### src/rtl/flowing_pkg.sv
// ============================================================================
// Module   : flowing_pkg
// Brief    : Shared types and constants for the flowing-LED step controller.
// Revision : 1.0 - initial release
// ============================================================================
`default_nettype none

package flowing_pkg;

    typedef enum logic [0:0] {
        ST_RUN   = 1'b0,
        ST_PAUSE = 1'b1
    } state_t;

    localparam logic DIR_LEFT  = 1'b0;
    localparam logic DIR_RIGHT = 1'b1;

    typedef logic [1:0] speed_t;

    function automatic logic flip_dir(input logic d);
        return (d == DIR_LEFT) ? DIR_RIGHT : DIR_LEFT;
    endfunction

endpackage

`default_nettype wire

### src/rtl/btn_debounce.sv
// ============================================================================
// Module   : btn_debounce
// Brief    : 2-FF synchroniser plus counter debouncer; emits a 1-cycle press
//            pulse on the accepted 0->1 transition.
// Revision : 1.0 - initial release
// ============================================================================
`default_nettype none

module btn_debounce #(
    parameter int DB_CNT = 1_000_000
) (
    input  logic clk,
    input  logic rst,
    input  logic raw,
    output logic level,
    output logic press
);

    localparam int CW = $clog2(DB_CNT);

    logic          r_sync1;
    logic          r_sync2;
    logic [CW-1:0] r_cnt;
    logic          r_level;
    logic          r_press;
    logic          w_last;

    assign w_last = (r_cnt == CW'(DB_CNT - 1));

    // The counter only advances while the synchronised input disagrees with
    // the accepted level; any agreeing sample restarts the qualification.
    always_ff @(posedge clk or posedge rst) begin
        if (rst) begin
            r_sync1 <= 1'b0;
            r_sync2 <= 1'b0;
            r_cnt   <= '0;
            r_level <= 1'b0;
            r_press <= 1'b0;
        end else begin
            r_sync1 <= raw;
            r_sync2 <= r_sync1;
            r_press <= 1'b0;
            if (r_sync2 != r_level) begin
                if (w_last) begin
                    r_level <= r_sync2;
                    r_cnt   <= '0;
                    r_press <= r_sync2;
                end else begin
                    r_cnt <= r_cnt + 1'b1;
                end
            end else begin
                r_cnt <= '0;
            end
        end
    end

    assign level = r_level;
    assign press = r_press;

endmodule

`default_nettype wire

### src/rtl/flowing_step_ctrl.sv
// ============================================================================
// Module   : flowing_step_ctrl
// Brief    : Step-pulse divider, run/pause FSM and direction control for the
//            flowing-LED shifter. Macro FLOW_SPEED_SEL_EN adds speed select.
// Revision : 1.0 - initial release
// ============================================================================
`default_nettype none

module flowing_step_ctrl
    import flowing_pkg::*;
#(
    parameter int STEP_DIV = 25_000_000,
    parameter int DB_CNT   = 1_000_000
) (
    input  logic       clk,
    input  logic       rst,
    input  logic       btn_pause,
    input  logic       btn_dir,
    input  logic       btn_speed,
    output logic       step,
    output logic       dir,
    output logic       running,
    output logic [1:0] speed
);

    localparam int DW = $clog2(STEP_DIV);

    state_t        r_state;
    state_t        w_state_nxt;
    logic          r_running;
    logic          w_running_nxt;
    logic [DW-1:0] r_div;
    logic [DW-1:0] w_div_max;
    logic          w_terminal;
    logic          r_step;
    logic          r_dir;
    speed_t        w_speed;
    logic          w_speed_chg;
    logic          w_pause_press;
    logic          w_dir_press;
    logic          w_pause_level_unused;
    logic          w_dir_level_unused;

    btn_debounce #(.DB_CNT(DB_CNT)) u_db_pause (
        .clk   (clk),
        .rst   (rst),
        .raw   (btn_pause),
        .level (w_pause_level_unused),
        .press (w_pause_press)
    );

    btn_debounce #(.DB_CNT(DB_CNT)) u_db_dir (
        .clk   (clk),
        .rst   (rst),
        .raw   (btn_dir),
        .level (w_dir_level_unused),
        .press (w_dir_press)
    );

`ifdef FLOW_SPEED_SEL_EN
    speed_t r_speed;
    logic   w_speed_press;
    logic   w_speed_level_unused;

    btn_debounce #(.DB_CNT(DB_CNT)) u_db_speed (
        .clk   (clk),
        .rst   (rst),
        .raw   (btn_speed),
        .level (w_speed_level_unused),
        .press (w_speed_press)
    );

    always_ff @(posedge clk or posedge rst) begin
        if (rst) begin
            r_speed <= '0;
        end else if (w_speed_press) begin
            r_speed <= r_speed + 1'b1;
        end
    end

    assign w_speed     = r_speed;
    assign w_speed_chg = w_speed_press;
`else
    logic w_btn_speed_unused;

    assign w_btn_speed_unused = btn_speed;
    assign w_speed            = '0;
    assign w_speed_chg        = 1'b0;
`endif

    // FSM: state register
    always_ff @(posedge clk or posedge rst) begin
        if (rst) begin
            r_state   <= ST_RUN;
            r_running <= 1'b1;
        end else begin
            r_state   <= w_state_nxt;
            r_running <= w_running_nxt;
        end
    end

    // FSM: next state
    always_comb begin
        w_state_nxt = r_state;
        if (w_pause_press) begin
            w_state_nxt = (r_state == ST_RUN) ? ST_PAUSE : ST_RUN;
        end
    end

    // FSM: outputs, registered so running flips on the press edge itself
    always_comb begin
        w_running_nxt = (w_state_nxt == ST_RUN);
    end

    assign w_div_max  = DW'((STEP_DIV >> w_speed) - 1);
    assign w_terminal = (r_state == ST_RUN) && (r_div == w_div_max);

    // Decisions use the current state, so a pause arriving on the terminal
    // count still releases that step and leaves the divider parked at 0.
    always_ff @(posedge clk or posedge rst) begin
        if (rst) begin
            r_div  <= '0;
            r_step <= 1'b0;
        end else if (w_speed_chg) begin
            r_div  <= '0;
            r_step <= 1'b0;
        end else if (r_state == ST_RUN) begin
            r_div  <= w_terminal ? '0 : r_div + 1'b1;
            r_step <= w_terminal;
        end else begin
            r_step <= 1'b0;
        end
    end

    always_ff @(posedge clk or posedge rst) begin
        if (rst) begin
            r_dir <= DIR_LEFT;
        end else if (w_dir_press) begin
            r_dir <= flip_dir(r_dir);
        end
    end

    assign step    = r_step;
    assign dir     = r_dir;
    assign running = r_running;
    assign speed   = w_speed;

endmodule

`default_nettype wire

### config.mk
export PLATFORM = ihp-sg13g2
export DESIGN_NAME = flowing_step_ctrl
export DESIGN_NICKNAME = d
export VERILOG_FILES = /design/src/rtl/flowing_pkg.sv /design/src/rtl/btn_debounce.sv /design/src/rtl/flowing_step_ctrl.sv
export SDC_FILE = /design/constraint.sdc
export NUM_CORES = 1
export LEC_CHECK = 0
export BUFFER_PORTS_ARGS = -buffer_cell sg13g2_buf_2
export CELL_PAD_IN_SITES_DETAIL_PLACEMENT = 1
export CELL_PAD_IN_SITES_GLOBAL_PLACEMENT = 1
export CORE_ASPECT_RATIO = 0.5
export CORE_UTILIZATION = 54
export CTS_CLUSTER_DIAMETER = 150
export DETAILED_ROUTE_END_ITERATION = 16
export MAX_ROUTING_LAYER = Metal4
export PLACE_DENSITY_LB_ADDON = 0.1
export SYNTH_ARGS = -nofsm -noshare
export SYNTH_HDL_FRONTEND = slang
export SYNTH_SLANG_ARGS = --single-unit
### constraint.sdc
create_clock -name clk -period 3.4 [get_ports clk]
set_input_delay 0.34 -clock clk [delete_from_list [all_inputs] [get_ports clk]]
set_output_delay 0.34 -clock clk [all_outputs]
set_load 0.03 [all_outputs]
Yosys cells after proc, flatten, opt, wreduce, memory -nomap -nowiden
Index checks and enable logic that the tools add are counted.
Widths: inputs -> output; s select.
- bits in registers: 77
- latch bits: 0
- memory bits (writable): 0
- bits in read-only memories: 0
- input port bits: 5
- output and inout bits: 5
- word-level logic and storage cells: 41
- memories kept: 0
- add/subtract/negate cells: 3
- multiply operators: 0
- divide/modulo/power cells: 0
- $lt $le $gt $ge: 0
- eq/ne operators: 5
- shift-type cells: 0
- multiplexer cells: 13
- bitwise operators: 2
- reduce and logical (&&, ||, !) cells: 3
- operators by type and width (cell ; count):
    $mux 20 ; 4
    $add 20x1->20 const B ; 2
    $eq 20x20->1 const B ; 2
    $add 25x1->25 const B ; 1
    $eq 25x25->1 const B ; 1
    $mux 25 ; 1
    $mux 1 ; 8
    $reduce_and 2->1 ; 2
    $ne 1x1->1 ; 2
    $not 1->1 ; 2
    $logic_and 1x1->1 ; 1

Longest topological paths before layout
Gate-level depths: netlist of the first run.
- word-level depth: 3
- mapped depth: 6
- gate-level depth less buffers: 5

Cells and area by module
From an unflattened synthesis of the first run, not the netlist that was laid out.
- cells, all modules: 355
- area total of the unflattened synthesis: 6691.5 µm²
- by module, submodules not included (module ; instances ; cells each ; area each (µm²) ; seq. area each (µm²)):
    btn_debounce ; 2 ; 114 ; 2095.6 ; 1175.7
    flowing_step_ctrl ; 1 ; 127 ; 2500.2 ; 1420.7

Least setup slack after synthesis of the first run
Ideal clock, no wire load.
- kind: register to register
- from: register u_db_dir.r_cnt[0]
- to: register u_db_dir.r_cnt[13]
- library setup time: 125 ps
- data arrival time: 979 ps
- required time: 3275 ps
- path slack: 2296 ps
- cell stages (with the launch flop): 6
- buffers on the path: 0
- clock period less this slack: 1104 ps
- cells stage by stage: dfrbpq_1 -> nand4_1 -> nor3_2 -> nand4_1 -> or2_1 -> a21oi_2
- word-level cells in the longest chain between the ends: 3
- elaborated cells on any way between the ends: 4
- those cells by class: 1 x add/sub; 1 x eq/ne; 2 x mux
- RTL lines (element ; line ; source):
    start, declared ; btn_debounce.sv:23 ; logic [CW-1:0] r_cnt;
    start signal, assigned ; btn_debounce.sv:49 ; r_cnt <= r_cnt + 1'b1;
    $add 20x1->20 / $eq 20x20->1 (equally long branches) ; btn_debounce.sv:49, btn_debounce.sv:28 ;
    $mux 20 (*) ; btn_debounce.sv:44 ; if (w_last) begin
    $mux 20 (*) ; btn_debounce.sv:43 ; if (r_sync2 != r_level) begin
Mark *: on every way between the ends. The rest lies on a longest branch, timed or not.
A chain may end at the register's enable or synchronous reset.

Worst setup path after layout of the first run
- from: register r_div[13]
- to: register r_div[13]
- word-level cells in the longest chain between the ends: 3
- elaborated cells on any way between the ends: 4
- those cells by class: 1 x add/sub; 1 x eq/ne; 1 x mux; 1 x reduce/logical
- RTL lines (element ; line ; source):
    start, declared ; flowing_step_ctrl.sv:32 ; logic [DW-1:0] r_div;
    start signal, assigned ; flowing_step_ctrl.sv:128 ; r_div <= w_terminal ? '0 : r_div + 1'b1;
    parallel branches: the longest is 2 deep, another holds $add 25x1->25 ; -- ;
    $mux 25 (*) ; flowing_step_ctrl.sv:128 ;
Every way passes the cells marked *.

==> run metrics, run 1 <==
status complete, but fails checks; violations in the final reports fanout limit; Area Overhead vs Synth 13.4%; Peak VDD IR 0.00167 V; register area share after synthesis 0.577; iteration count of the initial detailed-routing pass 4; Die Wd 191 um; Worst EP required 3580 ps; clock root buffer buf_8; yosys synthesis warning count 1; share of layout cells above drive strength 1 0.0761; largest net degree at the start of global routing 17; Slew headroom 0.853; CTS clk-pin slew, worst paths 30 ps; CTS resizes 0; PortBufs 6; final count of hold timing violations 0; Place WS 1950 ps; FMAX 0.724 GHz; initial antenna violation count 0; routability cong. 0.555; Initial Util 0.558; Bufs on Longest Clock Path 2; Die Area 21500 um^2; Tot Pwr 2260 uW; Clock Sinks 77; Lkg Pwr 0.280 uW; Top Usage Layer GRT Metal2; Syn Area/Cell 18.9 um^2; tap cell count 0; H-Tree Depth 4; ANT nets after route 0; max-cap check violation count 0; CTS tree built; startpoint types register; Clock Latency Late Sink 300 ps; Worst setup EP type register; setup ws final 2020 ps; crit-path max FO 7; row count 20; Starting DRT DRC Count 137; Setup Crit Path Kind reg2reg; Metal2 GRT Util 0.196; total CTS buffers 17; grt Metal3 use 0.0978; max-fanout violation count 1; Core Area 11700 um^2; GRT Util Overall 0.0980; average vias per placed instance 6.51; Final Critical Period 1380 ps; final setup vio count 0; Final Slew Violations 0; wire length per cell 26.5 um; Metal4 Use GR 0; Die Y 113 um; mapped cell area 6540 um^2; layout net count 385; first-pass GRT wire length 17100 um; Post-Synthesis Cells 346; routed vias 2481; IO Count 10; Hold Buf Count CTS 0; register bit total from synthesis 77; final HPWL from detailed placement 7010 um; post-CTS setup buffers 0; Worst-Margin Slew 370 ps; arrival time at the worst endpoint 1560 ps; Final period util 0.406; Overflow after GRT 0; Clock Skew 12.3 ps; Pwr Density 304 nW/um^2; drt drc 0; Worst Hold Class in2reg; drt total wl 10100 um; RSZ-0062 raised after global routing no; Synth cell types 30; Hold WS 142 ps; number of global-route vias before repair 2725; setup TNS 0 ps; antenna cells 0
==> report_power, final <==
group | switching, uW | total [uW] | internal (uW)
registers | 5.72 | 1230 | 1230
logic | 20.4 | 27.6 | 7.14
clock network | 290 | 996 | 706
total | 316 | 2260 | 1940
==> flip-flops by register name, summed over array words and instances (netlist names) <==
name                flops
running                 1
u_db_pause.level        1
u_db_dir.r_cnt         20
r_div                  25
u_db_pause.r_sync2      1
u_db_pause.r_sync1      1
u_db_pause.r_cnt       20
u_db_dir.press          1
u_db_dir.r_sync1        1
dir                     1
step                    1
r_state                 1
u_db_pause.press        1
u_db_dir.level          1
u_db_dir.r_sync2        1
==> synth_stat cells <==
master    number  area [um^2]
a21oi_1        1         9.07
a21oi_2        1         14.5
a22oi_1        1         10.8
and2_1         7         63.5
and3_1         4         50.8
and4_1         7          102
buf_1          5         36.3
buf_2          1         9.07
buf_4          1         14.5
dfrbpq_1      77         3770
inv_1          9         49.0
nand2_1       24          174
nand2b_1       9         81.6
nand2b_2       1         14.5
nand3_1       27          245
nand3b_1       2         25.4
nand4_1       18          196
nor2_1        54          392
nor2b_1        3         27.2
nor2b_2        1         12.7
nor3_1         5         45.4
nor3_2         1         16.3
nor4_1        10          109
nor4_2         2         43.5
o21ai_1        6         54.4
or2_1          4         36.3
or4_1          1         14.5
tielo          1         7.26
xnor2_1       31          450
xor2_1        32          464
==> layer usage <==
metal   wire length, um  share of wire
Metal5                0              0
Metal4              204          0.020
Metal3             3890           0.38
Metal2             6020           0.60
==> worst max-delay path, stage by stage, from the launching register on <==
cell and delay (ps):
dfrbpq_1 220, nand4_1 240, nor4_2 310, and3_1 240, buf_1 180, nor2_1 70
==> logic make-up after synthesis <==
group                  Yosys count  synth area share
AO/OA/AOI/OAI                    9            0.0136
XOR/XNOR                        63             0.140
buffers and inverters           16            0.0166
flip-flops                      77             0.577
other                            1           0.00111
AND/OR/NAND/NOR                180             0.252
==> through the flow <==
stage               area [um^2]  utilization  instances
CTS                        7420        0.633        381
detailed placement         6650        0.567        361
global route               7420        0.633        381
floorplan                  6550            -        347
finish                     7420        0.633        381
global placement           6650        0.567        361
==> area by class of cell <==
cell class                      instances  area, um^2
Clock buffer                           17         749
Clock inverter                          3        16.3
Fill cell                             674        4300
Inverter                                9        49.0
Multi-Input combinational cell        252        2650
Sequential cell                        77        3770
Tie cell                                2        14.5
Timing Repair Buffer                   21         163
==> final timing paths <==
| path | slack (ps) | depth (start not counted) | startpoint | to |
|---|---|---|---|---|
| setup / recovery | 2020 | 5 | r_div[13]$_DFFE_PP0N_ | r_div[13]$_DFFE_PP0N_ |
| hold / removal | 140 | 1 | btn_dir | u_db_dir.r_sync1$_DFF_PP0_ |
| setup reg to reg | 2020 | 5 | r_div[13]$_DFFE_PP0N_ | r_div[13]$_DFFE_PP0N_ |
| hold reg to reg | 190 | 0 | u_db_dir.r_sync1$_DFF_PP0_ | u_db_dir.r_sync2$_DFF_PP0_ |
| max in group asynchronous | 2240 | 5 | rst | u_db_pause.r_cnt[4]$_DFF_PP0_ |
| min in group asynchronous | 360 | 2 | rst | u_db_dir.level$_DFFE_PP0P_ |
==> layout by cell type, fill, tap and decap left out, drive strengths merged, types with 4 or more instances in the layout <==
| master | instances |
|---|---|
| dfrbpq | 77 |
| nor2 | 54 |
| buf | 38 |
| xor2 | 32 |
| xnor2 | 31 |
| nand3 | 27 |
| nand2 | 24 |
| nand4 | 18 |
| inv | 12 |
| nor4 | 12 |
| nand2b | 10 |
| and4 | 7 |
| and2 | 7 |
| o21ai | 6 |
| nor3 | 6 |
| and3 | 4 |
| or2 | 4 |
| nor2b | 4 |
Note: power is estimated with default switching activity, not from simulation.
==> run 2, diff against run 1 <==
CORE_UTILIZATION = 50   (was 54)
clock period = 1.4 ns   (was 3.4 ns; I/O delays follow)
==> run 2 against run 1 <==
Net effect: the flow still finishes with violations (fanout limit); flip-flop and latch count stayed put; die area is 6.0% higher; wire length is 4.7% lower; sequential share of layout area is 0.99 points lower; setup slack worse by 1900 ps; critical path depth stayed put; clock skew is 4.7 ps lower; total power is 140% higher; sequential power is 140% higher; via count is 0.12% higher; combinational power grew to 2.6 times the previous value; maximum frequency is 8.1% higher; largest cell class unchanged; highest routed layer unchanged.
==> run metrics, run 2 (same netlist as run 1, synthesis figures left out) <==
RSZ-0062 raised after global routing no (unchanged); arrival time at the worst endpoint 1450 ps (was 1560 ps); Core Area 12800 um^2 (was 11700 um^2); PortBufs 6 (unchanged); Worst R2R Start u_db_pause.r_cnt[0]$_DFF_PP0_ (was r_div[13]$_DFFE_PP0N_); most frequent cells in the layout 77 x dfrbpq_1, 54 x nor2_1, 32 x xor2_1, 31 x xnor2_1, 27 x nand3_1 (unchanged); H-Tree Depth 4 (unchanged); Area Overhead vs Synth 15.6% (was 13.4%); most common cell after layout, fill and taps aside dfrbpq_1 (unchanged); CTS clk-pin slew, worst paths 30 ps (about the same); max-cap check violation count 0 (unchanged); Lkg Pwr 0.342 uW (was 0.280 uW); DR WL Metal4 185 um (was 204 um); startpoint types register (unchanged); Die Y 116 um (was 113 um); tap cell count 0 (unchanged); Clock Skew 7.66 ps (was 12.3 ps); setup TNS 0 ps (unchanged); Bufs on Longest Clock Path 2 (unchanged); Pwr Density 725 nW/um^2 (was 304 nW/um^2); Clock Latency Late Sink 300 ps (about the same); routed vias 2484 (was 2481); share of layout cells above drive strength 1 0.0888 (was 0.0761); average vias per placed instance 6.30 (was 6.51); Crit. Startpoint u_db_pause.r_cnt[0]$_DFF_PP0_ (was r_div[13]$_DFFE_PP0N_); Starting DRT DRC Count 124 (was 137); FMAX 0.782 GHz (was 0.724 GHz); final setup vio count 0 (unchanged); initial antenna violation count 0 (unchanged); iteration count of the initial detailed-routing pass 4 (unchanged); max-fanout violation count 1 (unchanged); Final Util 0.591 (was 0.633); Metal3 Routed Length 3880 um (was 3890 um); ANT nets after route 0 (unchanged); total CTS buffers 17 (unchanged); Largest Register r_div (unchanged); row count 21 (was 20); Final Slew Violations 0 (unchanged); Worst EP required 1570 ps (was 3580 ps); Worst Hold Class in2async (was in2reg); Setup Crit Path Kind reg2reg (unchanged); clock root buffer buf_8 (unchanged); crit-path max FO 6 (was 7); drt total wl 9630 um (was 10100 um); Final Critical Period 1280 ps (was 1380 ps); wire length per cell 24.5 um (was 26.5 um); Peak VDD IR 0.0309 V (was 0.00167 V); biggest regs r_div (25), u_db_dir.r_cnt (20), u_db_pause.r_cnt (20) (unchanged); IO Count 10 (unchanged); status complete, but fails checks (unchanged); Most common cell on crit path nand4_1; violations in the final reports fanout limit (unchanged); Die Area 22800 um^2 (was 21500 um^2); routability cong. 0.563 (was 0.555); Worst setup EP type register (unchanged); placed insts 370 (was 361); non-filler cells, final 394 (was 381); antenna cells 0 (unchanged); GRT Util Overall 0.0852 (was 0.0980); Hold WS 74.3 ps (was 142 ps); routed length on Metal2 5570 um (was 6020 um); CTS tree built (unchanged); Worst-Margin Slew 360 ps (was 370 ps); Final period util 0.913 (was 0.406); Tot Pwr 5490 uW (was 2260 uW); max reg flops 25 (unchanged); first-pass GRT wire length 16300 um (was 17100 um); layout net count 398 (was 385); Overflow after GRT 0 (unchanged); Slew headroom 0.856 (was 0.853); final HPWL from detailed placement 6930 um (was 7010 um); CP max stage cell nor4_2 (unchanged); drt drc 0 (unchanged); crit-path max cell delay 300 ps (was 310 ps); largest net degree at the start of global routing 17 (unchanged); Clock Sinks 77 (unchanged); Die Wd 197 um (was 191 um); crit path cell chain nand4_1 > nor4_2 > nand4_1 > xnor2_1 > nor2_1 (was nand4_1 > nor4_2 > and3_1 > buf_1 > nor2_1); final count of hold timing violations 0 (unchanged); Initial Util 0.511 (was 0.558); number of global-route vias before repair 2706 (was 2725)
==> run 2: per-stage QoR <==
step           setup WS (ps)  area [um^2]
2_1_floorplan            296         6550
3_3_place_gp             161         6720
3_5_place_dp            76.5         6720
4_1_cts                 59.1         7520
5_1_grt                 8.42         7560
6_report                 122         7560
==> run 2: routing by layer <==
layer,track usage,vias to the layer above,part of all wire
Metal3,0.0874,37,0.40
Metal4,0,0,0.019
Metal5,-,-,0
Metal2,0.167,1117,0.58
Metal1,-,1330,-
==> run 2: final timing paths <==
check / slack (ps) / end / depth (start not counted)
max in group asynchronous: 840 / r_div[2]$_DFFE_PP0N_ / 4
max reg2reg: 120 / u_db_pause.r_cnt[19]$_DFF_PP0_ / 5
min reg2reg: 190 / u_db_dir.r_sync2$_DFF_PP0_ / 0
min in group clk: 190 / u_db_dir.r_sync2$_DFF_PP0_ / 0
max: 120 / u_db_pause.r_cnt[19]$_DFF_PP0_ / 5
min: 70 / u_db_dir.r_cnt[1]$_DFF_PP0_ / 2
==> run 2: final cells by class <==
cell class                      count  area, um^2
Sequential cell                    77        3770
Fill cell                         755        5240
Clock inverter                      3        16.3
Clock buffer                       17         749
Timing Repair Buffer               34         298
Inverter                            9        50.8
Tie cell                            2        14.5
Multi-Input combinational cell    252        2660
==> run 2: critical path: cells and delay by family (launching register included) <==
family        cells  cell delay, ps
xor+xnor          1             120
flops             1             230
simple gates      4             800
==> run 2: repair_timing <==
| action | in CTS | in global routing |
|---|---|---|
| setup endpoints to repair | 0 | 4 |
| hold endpoints to repair | 2 | 0 |
| resized for setup | 0 | 1 |
| hold buffers | 2 | 0 |
| setup buffers | 0 | 2 |
==> run 2: power breakdown <==
part / internal [uW] / switching [uW]
clock: 1710 / 703
sequential: 2980 / 12.8
combinational: 22.3 / 50.5
total: 4720 / 766
==> run 3, diff against run 2 <==
CORE_UTILIZATION = 35   (was 50)
==> run 3 against run 2 <==
Net effect: the flow still finishes with violations (fanout limit); total power rose by 0.28%; clock skew down 1.0 ps; design area rose by 0.19%; global-route usage is 1.9 points lower; cell count rose by 1.0%; via count shrank 0.44%; wire length rose by 2.4%; sequential power barely moved; clock-buffer cell count stayed put; first-iteration DRC count fell by 38%.
==> run metrics, run 3 (same netlist as run 1, synthesis figures left out) <==
max-fanout violation count 1 (unchanged); first-pass GRT wire length 16700 um (was 16300 um); final count of hold timing violations 0 (unchanged); Largest Register r_div (unchanged); drt drc 0 (unchanged); net switching power 781 uW (was 766 uW); most frequent cells in the layout 77 x dfrbpq_1, 54 x nor2_1, 32 x xor2_1, 31 x xnor2_1, 27 x nand3_1 (unchanged); Clock Latency Late Sink 300 ps (about the same); Area Overhead vs Synth 15.9% (was 15.6%); arrival time at the worst endpoint 1400 ps (was 1450 ps); total CTS buffers 17 (unchanged); Tot Pwr 5500 uW (was 5490 uW); CTS tree built (unchanged); crit path cell chain nand4_1 > nor4_2 > nand4_1 > xnor2_1 > nor2_1 (unchanged); CTS clk-pin slew, worst paths 30 ps (about the same); violations in the final reports fanout limit (unchanged); antenna cells 0 (unchanged); combinational cell fraction of total power 0.014 (was 0.013); IO Count 10 (unchanged); Starting DRT DRC Count 77 (was 124); initial antenna violation count 0 (unchanged); Overflow after GRT 0 (unchanged); FMAX 0.814 GHz (was 0.782 GHz); H-Tree Depth 4 (unchanged); Initial Util 0.359 (was 0.511); CP max stage cell nor4_2 (unchanged); Worst Hold Class in2async (unchanged); Clock Skew 6.61 ps (was 7.66 ps); final setup vio count 0 (unchanged); drt total wl 9860 um (was 9630 um); internal power 4720 uW (about the same); largest net degree at the start of global routing 17 (unchanged); Die Y 132 um (was 116 um); iteration count of the initial detailed-routing pass 4 (unchanged); PortBufs 6 (unchanged); Worst path depth 5 (unchanged); Final Util 0.416 (was 0.591); Slew headroom 0.854 (was 0.856); Final Slew Violations 0 (unchanged); area of the multi-input gates 2660 um^2 (unchanged); setup TNS 0 ps (unchanged); Final period util 0.878 (was 0.913); status complete, but fails checks (unchanged); wire length per cell 24.8 um (was 24.5 um); GRT Util Overall 0.0659 (was 0.0852); Clock power frac 0.442 (was 0.441); max reg flops 25 (unchanged); routability cong. 0.557 (was 0.563); Core Area 18200 um^2 (was 12800 um^2); ANT nets after route 0 (unchanged); final HPWL from detailed placement 7200 um (was 6930 um); tap cell count 0 (unchanged); Die Area 30100 um^2 (was 22800 um^2); share of layout cells above drive strength 1 0.0879 (was 0.0888); number of global-route vias before repair 2749 (was 2706); max-cap check violation count 0 (unchanged); Worst Path Buf+Inv 0 (unchanged); Worst EP required 1570 ps (about the same); row count 25 (was 21); Most common cell on crit path nand4_1 (unchanged); filler cell count 1200 (was 755); Final Critical Period 1230 ps (was 1280 ps); layout net count 402 (was 398); Worst setup EP type register (unchanged); Flop pwr share 0.544 (was 0.546); biggest regs r_div (25), u_db_dir.r_cnt (20), u_db_pause.r_cnt (20) (unchanged); delay-heaviest family, CP simple AND/OR/NAND/NOR gates (unchanged); Bufs on Longest Clock Path 2 (unchanged); Peak VDD IR 0.00746 V (was 0.0309 V); Pwr Density 726 nW/um^2 (was 725 nW/um^2); average vias per placed instance 6.21 (was 6.30); most common cell after layout, fill and taps aside dfrbpq_1 (unchanged); RSZ-0062 raised after global routing no (unchanged); Clock Sinks 77 (unchanged); register area 3770 um^2 (unchanged); routed vias 2473 (was 2484); Worst-Margin Slew 365 ps (was 360 ps); crit-path max FO 4 (was 6); Die Wd 228 um (was 197 um); startpoint types register (unchanged); crit-path max cell delay 270 ps (was 300 ps); clock root buffer buf_8 (unchanged); Setup Crit Path Kind reg2reg (unchanged); post-CTS setup buffers 0 (unchanged); cells on worst reg2reg path 5 (unchanged); Lkg Pwr 0.675 uW (was 0.342 uW); sw frac 0.142 (was 0.140)
run 3: cell count changes in the layout (fill, tap and decap cells not counted), sizes merged:
cell  change
buf       +4
run 3: metrics by stage:
step           cell area (um^2)  std cells  worst slack (ps)  hold slack [ps]
6_report                   7580        398               171             89.9
5_1_grt                    7580        398              35.0             83.6
4_1_cts                    7570        398              88.6             79.6
3_5_place_dp               6770        376               110              185
3_3_place_gp               6770        376               158              185
2_1_floorplan              6550        347               296              172
run 3: area by class of cell:
class                      instances  share of cell area
sequential                        77               0.498
clock inverter                     3             0.00215
clock buffer                      17              0.0989
timing repair buffer              38              0.0412
inverter                           9             0.00670
tie                                2             0.00192
multi-input combinational        252               0.351
run 3: final timing paths:
path / start / to / slack (ps)
max in group asynchronous: rst / u_db_pause.r_sync1$_DFF_PP0_ / 800
hold / removal: rst / u_db_dir.level$_DFFE_PP0P_ / 90
setup / recovery: u_db_pause.r_cnt[8]$_DFF_PP0_ / u_db_pause.r_cnt[19]$_DFF_PP0_ / 170
hold reg to reg: u_db_pause.r_sync1$_DFF_PP0_ / u_db_pause.r_sync2$_DFF_PP0_ / 190
min in group clk: u_db_pause.r_sync1$_DFF_PP0_ / u_db_pause.r_sync2$_DFF_PP0_ / 190
setup reg to reg: u_db_pause.r_cnt[8]$_DFF_PP0_ / u_db_pause.r_cnt[19]$_DFF_PP0_ / 170
run 3: repair_timing:
action | 4_1_cts | 5_1_grt
hold buffers | 2 | 0
endpoints found under the hold margin | 2 | 0
endpoints found under the setup margin | 0 | 1
resized for setup | 0 | 1
run 3: power groups by stage:
stage / Combinational, uW / Clock (uW) / Sequential [uW]
4_1_cts: 78.8 / 2490 / 2990
3_3_place_gp: 72.3 / 0 / 3020
2_1_floorplan: 45.8 / 0 / 3020
5_1_grt: 86.1 / 2580 / 3000
3_5_place_dp: 74.9 / 0 / 3020
6_report: 75.9 / 2430 / 3000
run 3: per-layer routing:
layer	wire, um	GRT usage	part of all wire	up-vias
Metal4	42	0	0.0043	0
Metal5	0	-	0	-
Metal3	4340	0.0773	0.44	12
Metal1	-	-	-	1333
Metal2	5480	0.117	0.56	1128
